$ cat src/rtl/rx_frame_controller.sv
// rx_frame_controller: captures one rx frame from the deserialiser into a local
// byte buffer, checks CRC_A over it, reports status with a one-cycle frame_done,
// then drains the buffered bytes to the protocol layer over valid/ready.
//
// state  | meaning
// IDLE   | waiting for in_soc; status of the last frame is held
// RX     | capturing bytes and running CRC_A
// RX_ERR | rx error or illegal partial byte seen; data ignored until in_eoc
// CHECK  | one cycle: register crc_ok and raise frame_done
// DRAIN  | presenting buffered bytes to the consumer
module rx_frame_controller #(
  parameter int MAX_BYTES = 16,
  parameter int LEN_W     = $clog2(MAX_BYTES + 1)
) (
  input  logic             clk,
  input  logic             rst,
  input  logic             in_soc,
  input  logic             in_eoc,
  input  logic             in_error,
  input  logic             in_data_valid,
  input  logic [7:0]       in_data,
  input  logic [2:0]       in_data_bits,
  output logic             frame_done,
  output logic [LEN_W-1:0] frame_len,
  output logic [2:0]       last_bits,
  output logic             crc_ok,
  output logic             error_seen,
  output logic             overflow,
  output logic             out_valid,
  input  logic             out_ready,
  output logic [7:0]       out_data,
  output logic             out_last,
  output logic             busy
);

  localparam int AW = (MAX_BYTES > 1) ? $clog2(MAX_BYTES) : 1;

  typedef enum logic [2:0] {IDLE, RX, RX_ERR, CHECK, DRAIN} state_t;

  state_t           state, state_nx;
  logic [7:0]       mem [MAX_BYTES];
  logic [LEN_W-1:0] wr_ptr, rd_ptr;
  logic [15:0]      crc;
  logic             start, store, discard, flag_err, xfer, full;

  // CRC_A, reflected poly 0x8408, one byte LSb first, unrolled over 8 bit steps
  function automatic logic [15:0] crc_a_byte(input logic [15:0] crc_in, input logic [7:0] data);
    logic [15:0] c;
    c = crc_in;
    for (int i = 0; i < 8; i++) begin
      if (c[0] ^ data[i]) c = (c >> 1) ^ 16'h8408;
      else                c = c >> 1;
    end
    return c;
  endfunction

  assign full      = (wr_ptr == LEN_W'(MAX_BYTES));
  assign frame_len = wr_ptr;
  assign busy      = (state != IDLE);
  assign out_valid = (state == DRAIN);
  assign out_last  = (state == DRAIN) && ((rd_ptr + LEN_W'(1)) == wr_ptr);
  assign out_data  = (state == DRAIN) ? mem[rd_ptr[AW-1:0]] : 8'h00;

  // state register
  always_ff @(posedge clk or posedge rst) begin
    if (rst) state <= IDLE;
    else     state <= state_nx;
  end

  // next state and datapath strobes; in_soc always wins and restarts capture
  always_comb begin
    state_nx = state;
    start    = 1'b0;
    store    = 1'b0;
    discard  = 1'b0;
    flag_err = 1'b0;
    xfer     = 1'b0;
    case (state)
      IDLE: begin
        if (in_soc) begin
          start    = 1'b1;
          state_nx = RX;
        end
      end
      RX: begin
        if (in_soc) begin
          start    = 1'b1;
          state_nx = RX;
        end else if (in_error) begin
          flag_err = 1'b1;
          state_nx = in_eoc ? CHECK : RX_ERR;
        end else begin
          if (in_data_valid) begin
            if ((in_data_bits != 3'd0) && !in_eoc) begin
              flag_err = 1'b1;
              state_nx = RX_ERR;
            end else if (full) begin
              discard = 1'b1;
            end else begin
              store = 1'b1;
            end
          end
          if (in_eoc) state_nx = CHECK;
        end
      end
      RX_ERR: begin
        if (in_soc) begin
          start    = 1'b1;
          state_nx = RX;
        end else if (in_eoc) begin
          state_nx = CHECK;
        end
      end
      CHECK: begin
        state_nx = (wr_ptr != '0) ? DRAIN : IDLE;
      end
      DRAIN: begin
        if (in_soc) begin
          start    = 1'b1;
          state_nx = RX;
        end else if (out_ready) begin
          xfer = 1'b1;
          if (out_last) state_nx = IDLE;
        end
      end
      default: state_nx = IDLE;
    endcase
  end

  // frame status, pointers and running CRC
  always_ff @(posedge clk or posedge rst) begin
    if (rst) begin
      wr_ptr     <= '0;
      rd_ptr     <= '0;
      last_bits  <= 3'd0;
      crc        <= 16'h6363;
      error_seen <= 1'b0;
      overflow   <= 1'b0;
      crc_ok     <= 1'b0;
      frame_done <= 1'b0;
    end else begin
      frame_done <= (state == CHECK);
      if (start) begin
        wr_ptr     <= '0;
        rd_ptr     <= '0;
        last_bits  <= 3'd0;
        crc        <= 16'h6363;
        error_seen <= 1'b0;
        overflow   <= 1'b0;
        crc_ok     <= 1'b0;
      end else begin
        if (store) begin
          wr_ptr    <= wr_ptr + LEN_W'(1);
          last_bits <= in_data_bits;
          // a partial last byte is buffered but never enters the CRC
          if (in_data_bits == 3'd0) crc <= crc_a_byte(crc, in_data);
        end
        if (discard)  overflow   <= 1'b1;
        if (flag_err) error_seen <= 1'b1;
        if (state == CHECK)
          crc_ok <= (crc == 16'h0000) && (wr_ptr >= LEN_W'(3)) && (last_bits == 3'd0)
                    && !error_seen && !overflow;
        if (xfer) rd_ptr <= rd_ptr + LEN_W'(1);
      end
    end
  end

  // byte buffer; no reset needed because reads are gated by DRAIN
  always_ff @(posedge clk) begin
    if (store) mem[wr_ptr[AW-1:0]] <= in_data;
  end

endmodule

$ cat config.mk
export PLATFORM = ihp-sg13g2
export DESIGN_NAME = rx_frame_controller
export DESIGN_NICKNAME = d
export VERILOG_FILES = /design/src/rtl/rx_frame_controller.sv
export SDC_FILE = /design/constraint.sdc
export NUM_CORES = 1
export LEC_CHECK = 0
export ABC_AREA = 1
export BUFFER_PORTS_ARGS = -buffer_cell sg13g2_buf_4
export CORE_MARGIN = 25
export CORE_UTILIZATION = 50
export CTS_BUF_LIST = sg13g2_buf_8
export CTS_CLUSTER_SIZE = 4
export DETAILED_ROUTE_END_ITERATION = 12
export MAX_ROUTING_LAYER = Metal4
export PLACE_DENSITY = 0.7
export SLEW_MARGIN = 40
export SYNTH_ARGS = -nofsm -noshare
export SYNTH_HDL_FRONTEND = slang
export SYNTH_SLANG_ARGS = --single-unit
$ cat constraint.sdc
create_clock -name clk -period 1.2 [get_ports clk]
set_input_delay 0.24 -clock clk [delete_from_list [all_inputs] [get_ports clk]]
set_output_delay 0.24 -clock clk [all_outputs]
set_load 0.02 [all_outputs]
# Yosys cells after proc, flatten, opt, wreduce, memory -nomap -nowiden
# Memory sizes are Yosys's and may differ from the RTL's.
# Cells that the tools add are included.
# word_totals
input_bits	18
ram_bits	128
word_cells	149
reg_bits	36
n_memories	1
# memory_table
memory	words	width	read_ports	rd_clocked_by_memory_dff	write_ports	line_no	text
mem	16	8	1	0	1	41	logic [7:0] mem [MAX_BYTES];
# classes
add_sub_neg	2
reduce_logical	25
mux	83
n_eq_ne	12
bitwise	16
n_lt_le_gt_ge	1
# op_table
cell	count
16-bit two-way mux	32
3-bit two-way mux	14
1-bit two-way mux	31
2-bit NOT with 3-bit output	8
5-bit two-way mux	4
16-bit zero test	1
3-bit one-hot mux with 5 select lines	1
2-bit nonzero test	6
5-bit by 1-bit adder with 5-bit output (second input constant)	2
5-bit != test (second input constant)	2
3-bit zero test	3
8-bit two-way mux	1
1-bit bitwise XOR	8
3-bit by 2-bit equality test with 1-bit output (second input constant)	2
1-bit logical AND	6
3-bit by 2-bit != test with 1-bit output (second input constant)	2
6-bit AND reduction	1
3-bit nonzero test	2
5-bit equality test	1
5-bit equality test (second input constant)	1
5-bit by 2-bit greater-or-equal comparator with 1-bit output (second input constant)	1
5-bit nonzero test	1
4-bit OR reduction	1
3-bit by 1-bit equality test with 1-bit output (second input constant)	1
5 further kinds	7

# Logic depth before layout (Yosys ltp)
# Gate-level depths: netlist (run 1).
# depth
ltp_word	44
mapped_depth	13
depth_no_buf	12

# Worst setup path before layout (run 1)
# OpenSTA, ideal clock, no wires.
# synth_timing
kind	flip-flop to flip-flop
startpoint	reg state[0]
endpoint	mem mem[12][7]
setup_time_ns	0.128
stages_incl_launch_ff	12
setup_slack_ns	-0.061
period_less_slack_ns	1.261
arrival_time_ns	1.133
path_buffers	1
cell_sequence	dfrbpq_1 > inv_4 > nor3_2 > nand2_2 > nor3_2 > nand2_2 > nor2_2 > inv_4 > nor2_2 > nand2_2 > buf_8 > o21ai_1
# synth_between
elab_chain_len	4
# synth_rtl
element	line_no	text
start, declared	40	state_t state, state_nx;
start signal, assigned	67	else state <= state_nx;
3-bit by 1-bit equality test with 1-bit output	78	case (state)
1-bit two-way mux	78	
1-bit two-way mux	170	if (store) mem[wr_ptr[AW-1:0]] <= in_data;
1-bit two-way mux (not written as such)	170	
end, declared	41	
# Every way passes these cells.

# Worst setup path after layout (run 1)
# layout_timing
startpoint	reg rd_ptr[1]
endpoint	out out_data[7]
# layout_between
elab_chain_len	2
# layout_rtl
element	line_no	text
start, declared	42	logic [LEN_W-1:0] wr_ptr, rd_ptr;
start signal, assigned	163	if (xfer) rd_ptr <= rd_ptr + LEN_W'(1);
memory 16 x 8 bit	n/a	
8-bit two-way mux	62	assign out_data = (state == DRAIN) ? mem[rd_ptr[AW-1:0]] : 8'h00;
end, declared	31	output logic [7:0] out_data,
# Every way passes these cells.

==> impl_summary.log, run 1 <==
[metrics] outcome: complete, but fails checks
[metrics] violated checks: max-fanout violations, negative setup slack
[metrics] final wirelength: 32500 um
[metrics] origin of the critical flop-to-flop path: state[1]
[metrics] antenna-violating nets left: 0
[metrics] placement row count: 45
[metrics] number of failing hold endpoints at the final stage: 0
[metrics] Worst-Margin Slew: about 0.28 ns
[metrics] final std cell area, no fill: 0.0206 mm^2
[metrics] total design power: 14.8 mW
[metrics] total number of nets in the final design: 1320
[metrics] num tapcells: 0
[metrics] Metal3 Routed Length: 13900 um
[metrics] fraction of the mapped netlist area in simple logic gates: about a quarter
[metrics] floorplan die area: 0.0493 mm^2
[metrics] mean instance size in the synthesized netlist: 15.9 um^2
[metrics] path category of the worst min-delay check: in2async
[metrics] total global-route track usage: roughly 12%
[metrics] starting density of the core: roughly half
[metrics] Fmax: 621 MHz
[metrics] first-pass GRT wire length: 50200 um
[metrics] xor and xnor area share after synthesis: 2.55%
[metrics] vertical die dimension: 222 um
[metrics] critical path arrival: about 1.4 ns
[metrics] total number of vias: 7313
[metrics] CP startpoint: rd_ptr[1]
[metrics] power per unit of standard cell area: about 720 mW/mm^2
[metrics] kind of end point of the critical path: primary output
[metrics] Antenna diodes: 0
[metrics] RSZ-0062 raised after global routing: yes
[metrics] number of violations of the max-capacitance limit: 0
[metrics] number of flip-flops and latches in the synthesized netlist: 164
[metrics] router iterations before antenna repair: 4
[metrics] total cell area at the placement stage: 0.0177 mm^2
[metrics] detailed-route vias per instance: between 5 and 6
[metrics] Area Growth Syn to Fin: 39.4%
[metrics] leftover overflow at the end of global routing: 0
[metrics] worst voltage drop across the vdd grid: 10.8 mV
[metrics] share of final-layout standard cells stronger than drive strength 1: between 20% and 30%
[metrics] number of design-rule violations left by the first detailed-router iteration: approximately 420
[metrics] r2r setup slk: -0.29 ns
[metrics] post-route clock skew: 0.00616 ns
[metrics] cell count after synthesis: 930
[metrics] dominant combinational cell family by area after synthesis: simple AND/OR/NAND/NOR gates
[metrics] Metal4 wire length: about 1100 um
[metrics] routed length on Metal2: 17400 um
[metrics] floorplan core area: 0.0291 mm^2
[metrics] category of the worst setup path launch point: register
[metrics] average routed wire per standard cell: 24.9 um
[metrics] proportion of synthesized chip area in sequential cells: ~54%
[metrics] crit share post-route: 134%
[metrics] Pins Over Slew Limit: 0
[metrics] Setup Total Neg Slack: -33.46 ns
[metrics] largest net degree at the start of global routing: 17
[metrics] critical path endpoint: out_data[7]
[metrics] Boundary Pins: 41
[metrics] count of distinct cell types in the synthesized netlist: 29
[metrics] detailed-route DRC error count: 0
[metrics] Die X-Extent: approximately 220 um
[metrics] fraction of the mapped netlist area in compound gates: 12.8%
[metrics] cell area after synthesis: 0.0148 mm^2
[metrics] number of antenna violations at the first check in global routing: 0
[metrics] clk buf depth: 3
[metrics] placer's final routability congestion estimate: 0.630
[metrics] leakage power: 707 nW
[metrics] fill cell total of the finished layout: 1323
[metrics] fin worst setup slack: -0.411 ns
[metrics] pins over their fanout limit: 1
[metrics] required time at the endpoint of the critical path: 0.96 ns
[metrics] start-to-end type of the worst setup path: reg2out
[metrics] largest fanout of any net on the critical path: 8
[metrics] endpoint of the worst register-to-register path: mem[4][7]
[metrics] number of CTS-inserted buffers: 49
[metrics] clock period minus worst slack: 1.61 ns
[metrics] HPWL after detailed placement: 23800 um
[metrics] Max transition margin: 88.8%
[metrics] count of port buffers added during placement: 40
[metrics] number of global-route vias before repair: 7525
[metrics] final number of setup-violating endpoints: 170
[metrics] count of H-tree levels built during CTS: 5
[metrics] # clock sinks: 164
[metrics] CTS tree: done
[metrics] mux share of post-synthesis cell area: 0%
[metrics] count of synthesis-stage warnings from yosys: 1
[metrics] clock latency on the worst-skew pair: 0.31 ns
[metrics] R2R depth: 12
[metrics] Clk pin slew, worst setup/hold paths: 0.03 ns
[metrics] clk root buf: sg13g2_buf_8
==> cell usage after synthesis (all sizes together) <==
library cell / n / area (um^2)
nand2: 184 / 1380
dfrbpq: 164 / 8030
o21ai: 126 / 1140
nand3: 95 / 862
a21oi: 71 / 644
nand2b: 71 / 650
buf: 54 / 597
nor2: 54 / 425
inv: 50 / 285
xnor2: 24 / 348
nor3: 11 / 136
a22oi: 9 / 97.6
nor2b: 5 / 45.4
nor4: 4 / 43.5
nand4: 2 / 21.8
xor2: 2 / 29.0
a21o: 1 / 12.7
and2: 1 / 9.07
or2: 1 / 9.07
tiehi: 1 / 7.26
==> final cells by class <==
cell class | instances | area (um^2) | area share (%)
Clock buffer | 49 | 1160 | 5.61
Timing Repair Buffer | 248 | 3700 | 17.9
Clock inverter | 5 | 27.2 | 0.132
Sequential cell | 164 | 8050 | 39.0
Inverter | 50 | 321 | 1.56
Tie cell | 128 | 929 | 4.51
Multi-Input combinational cell | 661 | 6440 | 31.2
==> cells in the final DEF, fill, tap and decap left out, types with 32 or more instances in the layout <==
cell and n:
sg13g2_a21oi_1 32, sg13g2_a21oi_2 39, sg13g2_buf_1 90, sg13g2_buf_4 45
sg13g2_buf_8 123, sg13g2_dfrbpq_1 158, sg13g2_inv_1 42, sg13g2_nand2_1 118
sg13g2_nand2_2 66, sg13g2_nand2b_1 70, sg13g2_nand3_1 95, sg13g2_nor2_2 49
sg13g2_o21ai_1 126, sg13g2_tiehi 128
==> how the worst min path moves through the flow <==
stage	startpoint	end	slack (ns)	cells after the start
after global placement	mem[1][0]	mem[1][0]	0.27	2
after CTS	rst	last_bits[1]	0.12	2
final	rst	last_bits[1]	0.14	2
after global routing	rst	last_bits[1]	0.12	2
after floorplan	mem[12][6]	mem[12][6]	0.26	2
after detailed placement	mem[1][3]	mem[1][3]	0.28	2
==> kinds of logic after synthesis <==
family                 Yosys count
AND/OR/NAND/NOR                428
AO/OA/AOI/OAI                  207
flip-flops                     164
buffers and inverters          104
XOR/XNOR                        26
other                            1
==> critical path, cell delays in order (launching register included) <==
cell and delay [ns]:
sg13g2_dfrbpq_2 0.21, sg13g2_inv_4 0.04, sg13g2_nor2_2 0.10, sg13g2_buf_8 0.12, sg13g2_buf_16 0.08, sg13g2_a22oi_1 0.09, sg13g2_nand3_1 0.06, sg13g2_nand3_1 0.15
sg13g2_a21oi_2 0.12, sg13g2_buf_8 0.10
==> through the flow <==
step / setup WS, ns / cells / util, % / hold slack (ns)
2_1_floorplan: -0.0408 / 1057 / - / 0.265
3_3_place_gp: -0.159 / 1222 / 60.7 / 0.273
3_5_place_dp: -0.191 / 1222 / 60.7 / 0.278
4_1_cts: -0.422 / 1291 / 68.4 / 0.123
5_1_grt: -0.530 / 1305 / 70.7 / 0.118
6_report: -0.411 / 1305 / 70.7 / 0.139
==> report_power, final <==
part	internal, mW	switching [mW]
Clock	3.00	1.66
Combinational	0.920	1.06
Sequential	7.96	0.160
Total	11.9	2.87
==> repair_timing <==
action	in CTS	in global routing
pin swaps	35	43
resized for setup	160	100
hold buffers	0	0
setup endpoints to repair	153	172
setup buffers	15	20
==> registers in the layout, summed over array words and instances, names as in the netlist, 3 cells and up <==
signal / cells
mem: 128
state: 3
rd_ptr: 5
crc: 16
last_bits: 3
frame_len: 5
==> layer usage <==
metal,track usage (%),share of wire (%),vias to the layer above
Metal5,-,0,-
Metal4,0.632,3.5,0
Metal3,14.0,43,160
Metal2,21.9,54,3310
Metal1,-,-,3843
(Power assumes the default switching activity.)
==> inputs of run 2 (changes only) <==
CORE_MARGIN = not set   (was 25)
PLACE_DENSITY = 0.67   (was 0.7)
RECOVER_POWER = 100   (was not set)
clock period = 1.55 ns   (was 1.2 ns; I/O delays follow)
==> run 2 against run 1 <==
The run still ends with max-fanout violations, negative setup slack unresolved. Worst hold slack improved by 0.057 ns. Global-route usage rose by 1.3 points. Combinational power is 40% lower. Worst setup slack gained 0.20 ns. Sequential power fell by 22%. Die area down 13%. Utilization decreased by 7.7 points. Clock power decreased by 23%. First-iteration DRC count is 17% lower. Critical path type unchanged.
==> impl_summary.log, run 2 (synthesized netlist as in run 1, its figures left out) <==
[metrics] outcome: complete, but fails checks
[metrics] violated checks: max-fanout violations, negative setup slack
[metrics] router iterations before antenna repair: 4 (unchanged)
[metrics] starting density of the core: 50.7% (unchanged)
[metrics] design internal power: 8.94 mW (-25%)
[metrics] clock power share: 32.4% (+0.8 points)
[metrics] clock period minus worst slack: 1.76 ns
[metrics] most frequent cells in the layout: sg13g2_nand2_1, sg13g2_dfrbpq_1, sg13g2_tiehi, sg13g2_o21ai_1, sg13g2_nand3_1
[metrics] r2r setup slk: -0.07 ns (+0.22 ns)
[metrics] Fmax: 568 MHz
[metrics] R2R depth: 12 (unchanged)
[metrics] Clk pin slew, worst setup/hold paths: 0.03 ns (about the same)
[metrics] sum of buffers and inverters on the critical path: 4 (unchanged)
[metrics] total global-route track usage: 13.7% (+1.3 points)
[metrics] HPWL after detailed placement: 23700 um (-0.27%)
[metrics] critical path arrival: 1.45 ns (+0.08 ns)
[metrics] Seq. cell area: 0.00804 mm^2 (about the same)
[metrics] floorplan core area: 0.0291 mm^2 (unchanged)
[metrics] # clock sinks: 164 (unchanged)
[metrics] chain of cells forming the critical path: inv_4, buf_16, buf_16, nand2b_1, nand3_1, nand3_1, nand3_1, a21oi_2, buf_8
[metrics] kind of end point of the critical path: primary output
[metrics] post-route clock skew: 0.00657 ns (+0.000414 ns)
[metrics] Boundary Pins: 41 (unchanged)
[metrics] floorplan die area: 0.0428 mm^2 (-13%)
[metrics] vertical die dimension: 207 um (-6.8%)
[metrics] number of antenna violations at the first check in global routing: 0 (unchanged)
[metrics] largest fanout of any net on the critical path: 7 (-1)
[metrics] count of H-tree levels built during CTS: 5 (unchanged)
[metrics] category of the worst setup path launch point: register
[metrics] commonest non-fill, non-tap cell in the layout: sg13g2_nand2_1
[metrics] worst voltage drop across the vdd grid: 6.50 mV (-40%)
[metrics] final wirelength: 30900 um (-4.9%)
[metrics] fraction of power consumed by combinational cells: 10.7% (-2.7 points)
[metrics] pins over their fanout limit: 1 (unchanged)
[metrics] crit share post-route: 114%
[metrics] largest net degree at the start of global routing: 17 (unchanged)
[metrics] fill cell total of the finished layout: 1525 (+15%)
[metrics] Max transition margin: 85.9% (-3.0 points)
[metrics] total number of nets in the final design: 1247 (-5.5%)
[metrics] critical path endpoint: out_data[7]
[metrics] placement row count: 45 (unchanged)
[metrics] fin worst setup slack: -0.211 ns (+0.200 ns)
[metrics] Largest stage delay, worst path: 0.24 ns (+0.03 ns)
[metrics] number of CTS-inserted buffers: 49 (unchanged)
[metrics] origin of the critical flop-to-flop path: state[0]
[metrics] count of port buffers added during placement: 40 (unchanged)
[metrics] CTS tree: done
[metrics] average routed wire per standard cell: 25.1 um (+0.85%)
[metrics] total number of vias: 7030 (-3.9%)
[metrics] Pins Over Slew Limit: 0 (unchanged)
[metrics] Worst-Margin Slew: 0.354 ns (+0.0746 ns)
[metrics] path category of the worst min-delay check: in2reg
[metrics] Antenna diodes: 0 (unchanged)
[metrics] Die X-Extent: 207 um (-6.8%)
[metrics] library cell contributing the largest single delay on the critical path: sg13g2_dfrbpq_2
[metrics] pre-CTS worst setup slack: 0.0131 ns (+0.204 ns)
[metrics] part of the total power dissipated in sequential elements: 56.9% (+1.8 points)
[metrics] start-to-end type of the worst setup path: reg2out
[metrics] area of the multi-input gates: 0.00590 mm^2 (-8.4%)
[metrics] most used cell along the critical path: sg13g2_nand3_1
[metrics] required time at the endpoint of the critical path: 1.24 ns (+0.28 ns)
[metrics] leakage power: 779 nW (+10%)
[metrics] detailed-route vias per instance: 5.71 (+1.9%)
[metrics] CP startpoint: rd_ptr[0]
[metrics] switching pwr: 2.13 mW (-26%)
[metrics] clock latency on the worst-skew pair: 0.31 ns (about the same)
[metrics] clk root buf: sg13g2_buf_8
[metrics] Area Growth Syn to Fin: 24.4%
[metrics] number of hold-repair buffers added at the cts stage: 0 (unchanged)
[metrics] dominant delay contributor by cell family on the critical path: simple AND/OR/NAND/NOR gates
[metrics] instance count on the critical path: 9 (unchanged)
[metrics] num tapcells: 0 (unchanged)
[metrics] share of final-layout standard cells stronger than drive strength 1: 14.3% (-16 points)
[metrics] power per unit of standard cell area: 602 mW/mm^2 (-16%)
[metrics] endpoint of the worst register-to-register path: mem[9][0]
[metrics] number of global-route vias before repair: 7141 (-5.1%)
[metrics] number of failing hold endpoints at the final stage: 0 (unchanged)
[metrics] leftover overflow at the end of global routing: 0 (unchanged)
[metrics] Layout Utilization: 63.1% (-7.7 points)
[metrics] placer's final routability congestion estimate: 0.640 (+1.7%)
[metrics] detailed-route DRC error count: 0 (unchanged)
[metrics] final number of setup-violating endpoints: 60 (-65%)
[metrics] clk buf depth: 3 (unchanged)
[metrics] total design power: 11.1 mW (-25%)
[metrics] switching share of power: 19.2% (-0.25 points)
[metrics] number of violations of the max-capacitance limit: 0 (unchanged)
[metrics] antenna-violating nets left: 0 (unchanged)
[metrics] number of design-rule violations left by the first detailed-router iteration: 349 (-17%)
[metrics] number of flip-flops under the largest register name: 128 (unchanged)
[metrics] first-pass GRT wire length: 47700 um (-4.9%)
[metrics] RSZ-0062 raised after global routing: yes
run 2: worst min-delay path, delay by kind of cell:
family	cells	cell delay (ns)
AOI/OAI and AO/OA	1	0.06
buffers and inverters	2	0.10
run 2: final cells by class:
cell class	count	area share, %
sequential	164	43.7
multi-input combinational	661	32.1
timing repair buffer	175	11.1
clock buffer	49	6.29
tie	128	5.05
inverter	50	1.58
clock inverter	4	0.118
run 2: power by group through the flow:
stage / registers (mW) / logic (mW) / clock network [mW]
after floorplan: 6.31 / 0.710 / 0
after global routing: 6.32 / 1.32 / 3.80
after global placement: 6.35 / 1.13 / 0
after CTS: 6.30 / 1.20 / 3.61
final: 6.30 / 1.18 / 3.59
after detailed placement: 6.35 / 1.15 / 0
run 2: layer usage:
layer	share of wire (%)	GRT usage [%]	up-vias	routed length (um)
Metal1	-	-	3685	-
Metal2	53	25.0	3196	16400
Metal3	43	15.2	149	13300
Metal4	4.1	0.364	0	1270
Metal5	0	-	-	0
run 2: worst min-delay path by stage:
stage / cells past startpoint / to / startpoint / slack [ns]
2_1_floorplan: 2 / mem[12][6] / mem[12][6] / 0.26
3_3_place_gp: 2 / mem[5][2] / mem[5][2] / 0.27
3_5_place_dp: 2 / mem[5][3] / mem[5][3] / 0.28
4_1_cts: 3 / last_bits[2] / in_data_bits[2] / 0.17
5_1_grt: 3 / last_bits[2] / in_data_bits[2] / 0.18
6_report: 3 / last_bits[2] / in_data_bits[2] / 0.20
run 2: per-stage QoR:
stage	TNS (ns)	hold slack (ns)	std cells	instance area, um^2
2_1_floorplan	0	0.265	1057	15700
3_3_place_gp	0	0.274	1162	16800
3_5_place_dp	0	0.280	1162	16800
4_1_cts	-1.49	0.174	1225	18300
5_1_grt	-15.16	0.177	1231	18400
6_report	-2.69	0.196	1231	18400
run 2: what timing repair did:
item,CTS,global route
pin swaps,25,17
hold endpoints to repair,0,0
gates resized for setup,46,15
setup buffers,11,6
endpoints found under the setup margin,9,28
==> inputs of run 3 (changes only) <==
BUFFER_PORTS_ARGS = not set   (was -buffer_cell sg13g2_buf_4)
DONT_BUFFER_PORTS = 1   (was not set)
PLACE_DENSITY = 0.66   (was 0.67)
RECOVER_POWER = 25   (was 100)
==> run 3 against run 2 <==
Global-route usage fell by 0.29 points. Sequential power barely moved. Highest routed layer unchanged. Non-clock buffer count fell by 33. The flow still finishes with violations (max-fanout violations, negative setup slack). First-iteration DRC count rose by 4.6%. Clock power barely moved. Routed wire length fell by 1.7%. Cell count fell by 2.7%. Worst hold slack got worse by 0.062 ns. Power fell by 0.89%. Critical endpoint is now out_last. Sequential share of layout area rose by 1.3 points.
==> impl_summary.log, run 3 (synthesized netlist as in run 1, its figures left out) <==
[metrics] leftover overflow at the end of global routing: 0 (unchanged)
[metrics] Boundary Pins: 41 (unchanged)
[metrics] Pins Over Slew Limit: 0 (unchanged)
[metrics] first-pass GRT wire length: 46200 um (-3.2%)
[metrics] number of failing hold endpoints at the final stage: 0 (unchanged)
[metrics] chain of cells forming the critical path: buf_8, buf_8, nand3_1, buf_4, buf_1, buf_1, nand3_1, nand2_1, nand2_2, nor2_2, and2_2
[metrics] final number of setup-violating endpoints: 9 (-85%)
[metrics] total number of vias: 6934 (-1.4%)
[metrics] number of hold-repair buffers added at the cts stage: 0 (unchanged)
[metrics] count of H-tree levels built during CTS: 5 (unchanged)
[metrics] crit share post-route: 112% (-2.0 points)
[metrics] Die X-Extent: 207 um (unchanged)
[metrics] starting density of the core: 50.7% (unchanged)
[metrics] number of flip-flops under the largest register name: 128 (unchanged)
[metrics] RSZ-0062 raised after global routing: yes
[metrics] commonest non-fill, non-tap cell in the layout: sg13g2_nand2_1
[metrics] floorplan core area: 0.0291 mm^2 (unchanged)
[metrics] number of design-rule violations left by the first detailed-router iteration: 365 (+4.6%)
[metrics] Layout Utilization: 61.3% (-1.8 points)
[metrics] required time at the endpoint of the critical path: 1.24 ns (about the same)
[metrics] placer's final routability congestion estimate: 0.657 (+2.6%)
[metrics] clock latency on the worst-skew pair: 0.31 ns (about the same)
[metrics] number of global-route vias before repair: 6960 (-2.5%)
[metrics] detailed-route DRC error count: 0 (unchanged)
[metrics] Area Growth Syn to Fin: 20.8%
[metrics] Worst-Margin Slew: 0.284 ns (-0.0707 ns)
[metrics] clock period minus worst slack: 1.73 ns (-0.0308 ns)
[metrics] worst voltage drop across the vdd grid: 10.7 mV (+64%)
[metrics] # clock sinks: 164 (unchanged)
[metrics] leakage power: 800 nW (+2.7%)
[metrics] largest fanout of any net on the critical path: 5 (-2)
[metrics] power per unit of standard cell area: 614 mW/mm^2 (+2.0%)
[metrics] kind of end point of the critical path: primary output
[metrics] Largest stage delay, worst path: 0.22 ns (-0.02 ns)
[metrics] Max transition margin: 88.7% (+2.8 points)
[metrics] CTS tree: done
[metrics] placement row count: 45 (unchanged)
[metrics] share of final-layout standard cells stronger than drive strength 1: 13.5% (-0.77 points)
[metrics] pins over their fanout limit: 1 (unchanged)
[metrics] start-to-end type of the worst setup path: reg2out
[metrics] Fmax: 578 MHz (+1.8%)
[metrics] Antenna diodes: 0 (unchanged)
[metrics] total number of nets in the final design: 1214 (-2.6%)
[metrics] total design power: 11.0 mW (-0.89%)
[metrics] clk buf depth: 3 (unchanged)
[metrics] post-route clock skew: 0.00722 ns (+0.000646 ns)
[metrics] floorplan die area: 0.0428 mm^2 (unchanged)
[metrics] vertical die dimension: 207 um (unchanged)
[metrics] outcome: complete, but fails checks
[metrics] violated checks: max-fanout violations, negative setup slack
[metrics] most frequent cells in the layout: sg13g2_nand2_1, sg13g2_dfrbpq_1, sg13g2_tiehi, sg13g2_o21ai_1, sg13g2_nand3_1
[metrics] library cell contributing the largest single delay on the critical path: sg13g2_dfrbpq_2
[metrics] clk root buf: sg13g2_buf_8
[metrics] antenna-violating nets left: 0 (unchanged)
[metrics] final wirelength: 30400 um (-1.7%)
[metrics] total global-route track usage: 13.4% (-0.29 points)
[metrics] detailed-route vias per instance: 5.79 (+1.4%)
[metrics] number of antenna violations at the first check in global routing: 0 (unchanged)
[metrics] number of CTS-inserted buffers: 49 (unchanged)
[metrics] pre-CTS worst setup slack: -0.0272 ns (-0.0404 ns)
[metrics] largest net degree at the start of global routing: 17 (unchanged)
[metrics] average routed wire per standard cell: 25.4 um (+1.0%)
[metrics] path category of the worst min-delay check: in2reg
[metrics] Clk pin slew, worst setup/hold paths: 0.02 ns (about the same)
[metrics] Setup Total Neg Slack: -1.35 ns (+1.33 ns)
[metrics] critical path arrival: 1.42 ns (-0.03 ns)
[metrics] router iterations before antenna repair: 5 (+1)
[metrics] fin worst setup slack: -0.180 ns (+0.0308 ns)
[metrics] count of port buffers added during placement: 0 (-100%)
[metrics] num tapcells: 0 (unchanged)
[metrics] number of violations of the max-capacitance limit: 0 (unchanged)
[metrics] HPWL after detailed placement: 23000 um (-2.9%)
[metrics] category of the worst setup path launch point: register
[run 3: changes by cell type in the layout (fill, tap and decap cells not counted), moves of 3 or more]
cell and change:
sg13g2_nand2_1 -4, sg13g2_buf_8 -5, sg13g2_nand2_2 +4, sg13g2_a21oi_2 -3
sg13g2_buf_4 -21, sg13g2_buf_2 +8, sg13g2_a21oi_1 +3, sg13g2_buf_1 -12
[run 3: area by class of cell]
type,instances,area (um^2)
Tie cell,128,929
Fill cell,1554,11300
Clock inverter,4,21.8
Inverter,50,294
Clock buffer,49,1160
Sequential cell,164,8040
Multi-Input combinational cell,661,5920
Timing Repair Buffer,142,1510
[run 3: layer usage]
metal   track usage, %  share of wire [%]  vias up  routed length (um)
Metal5               -                  0        -                   0
Metal2            23.7                 53     3149               16000
Metal3            15.5                 44      168               13300
Metal1               -                  -     3617                   -
Metal4           0.291                3.6        0                1110
[run 3: worst max-delay path: cells and delay by family, from the launching register on]
family | cells | cell delay [ns]
simple gates | 6 | 0.48
buf+inv | 5 | 0.41
flops | 1 | 0.22
[run 3: worst paths after layout]
kind / startpoint / to / slack (ns) / cells after the start
min in group asynchronous: rst / last_bits[0] / 0.30 / 1
max: rd_ptr[0] / out_last / -0.18 / 11
max reg2reg: state[0] / frame_len[4] / 0.04 / 13
min reg2reg: mem[12][7] / mem[12][7] / 0.28 / 2
min: in_data_bits[2] / last_bits[2] / 0.13 / 2
max in group asynchronous: rst / rd_ptr[2] / 0.94 / 2
[run 3: metrics by stage]
stage               hold slack, ns  instance area [um^2]  instances
finish                       0.134                 17900       1198
global route                 0.108                 17900       1198
CTS                          0.119                 17700       1189
detailed placement           0.279                 16200       1126
global placement             0.275                 16200       1126
floorplan                    0.265                 15700       1057
[run 3: where the power goes]
part	internal (mW)	switching, mW
registers	6.16	0.147
clock network	2.32	1.27
logic	0.397	0.678
total	8.88	2.09
[run 3: what timing repair did]
item	4_1_cts	5_1_grt
gates resized for setup	43	16
pin swaps	26	22
setup buffers	10	9
endpoints found under the setup margin	9	35
gates cloned	0	0
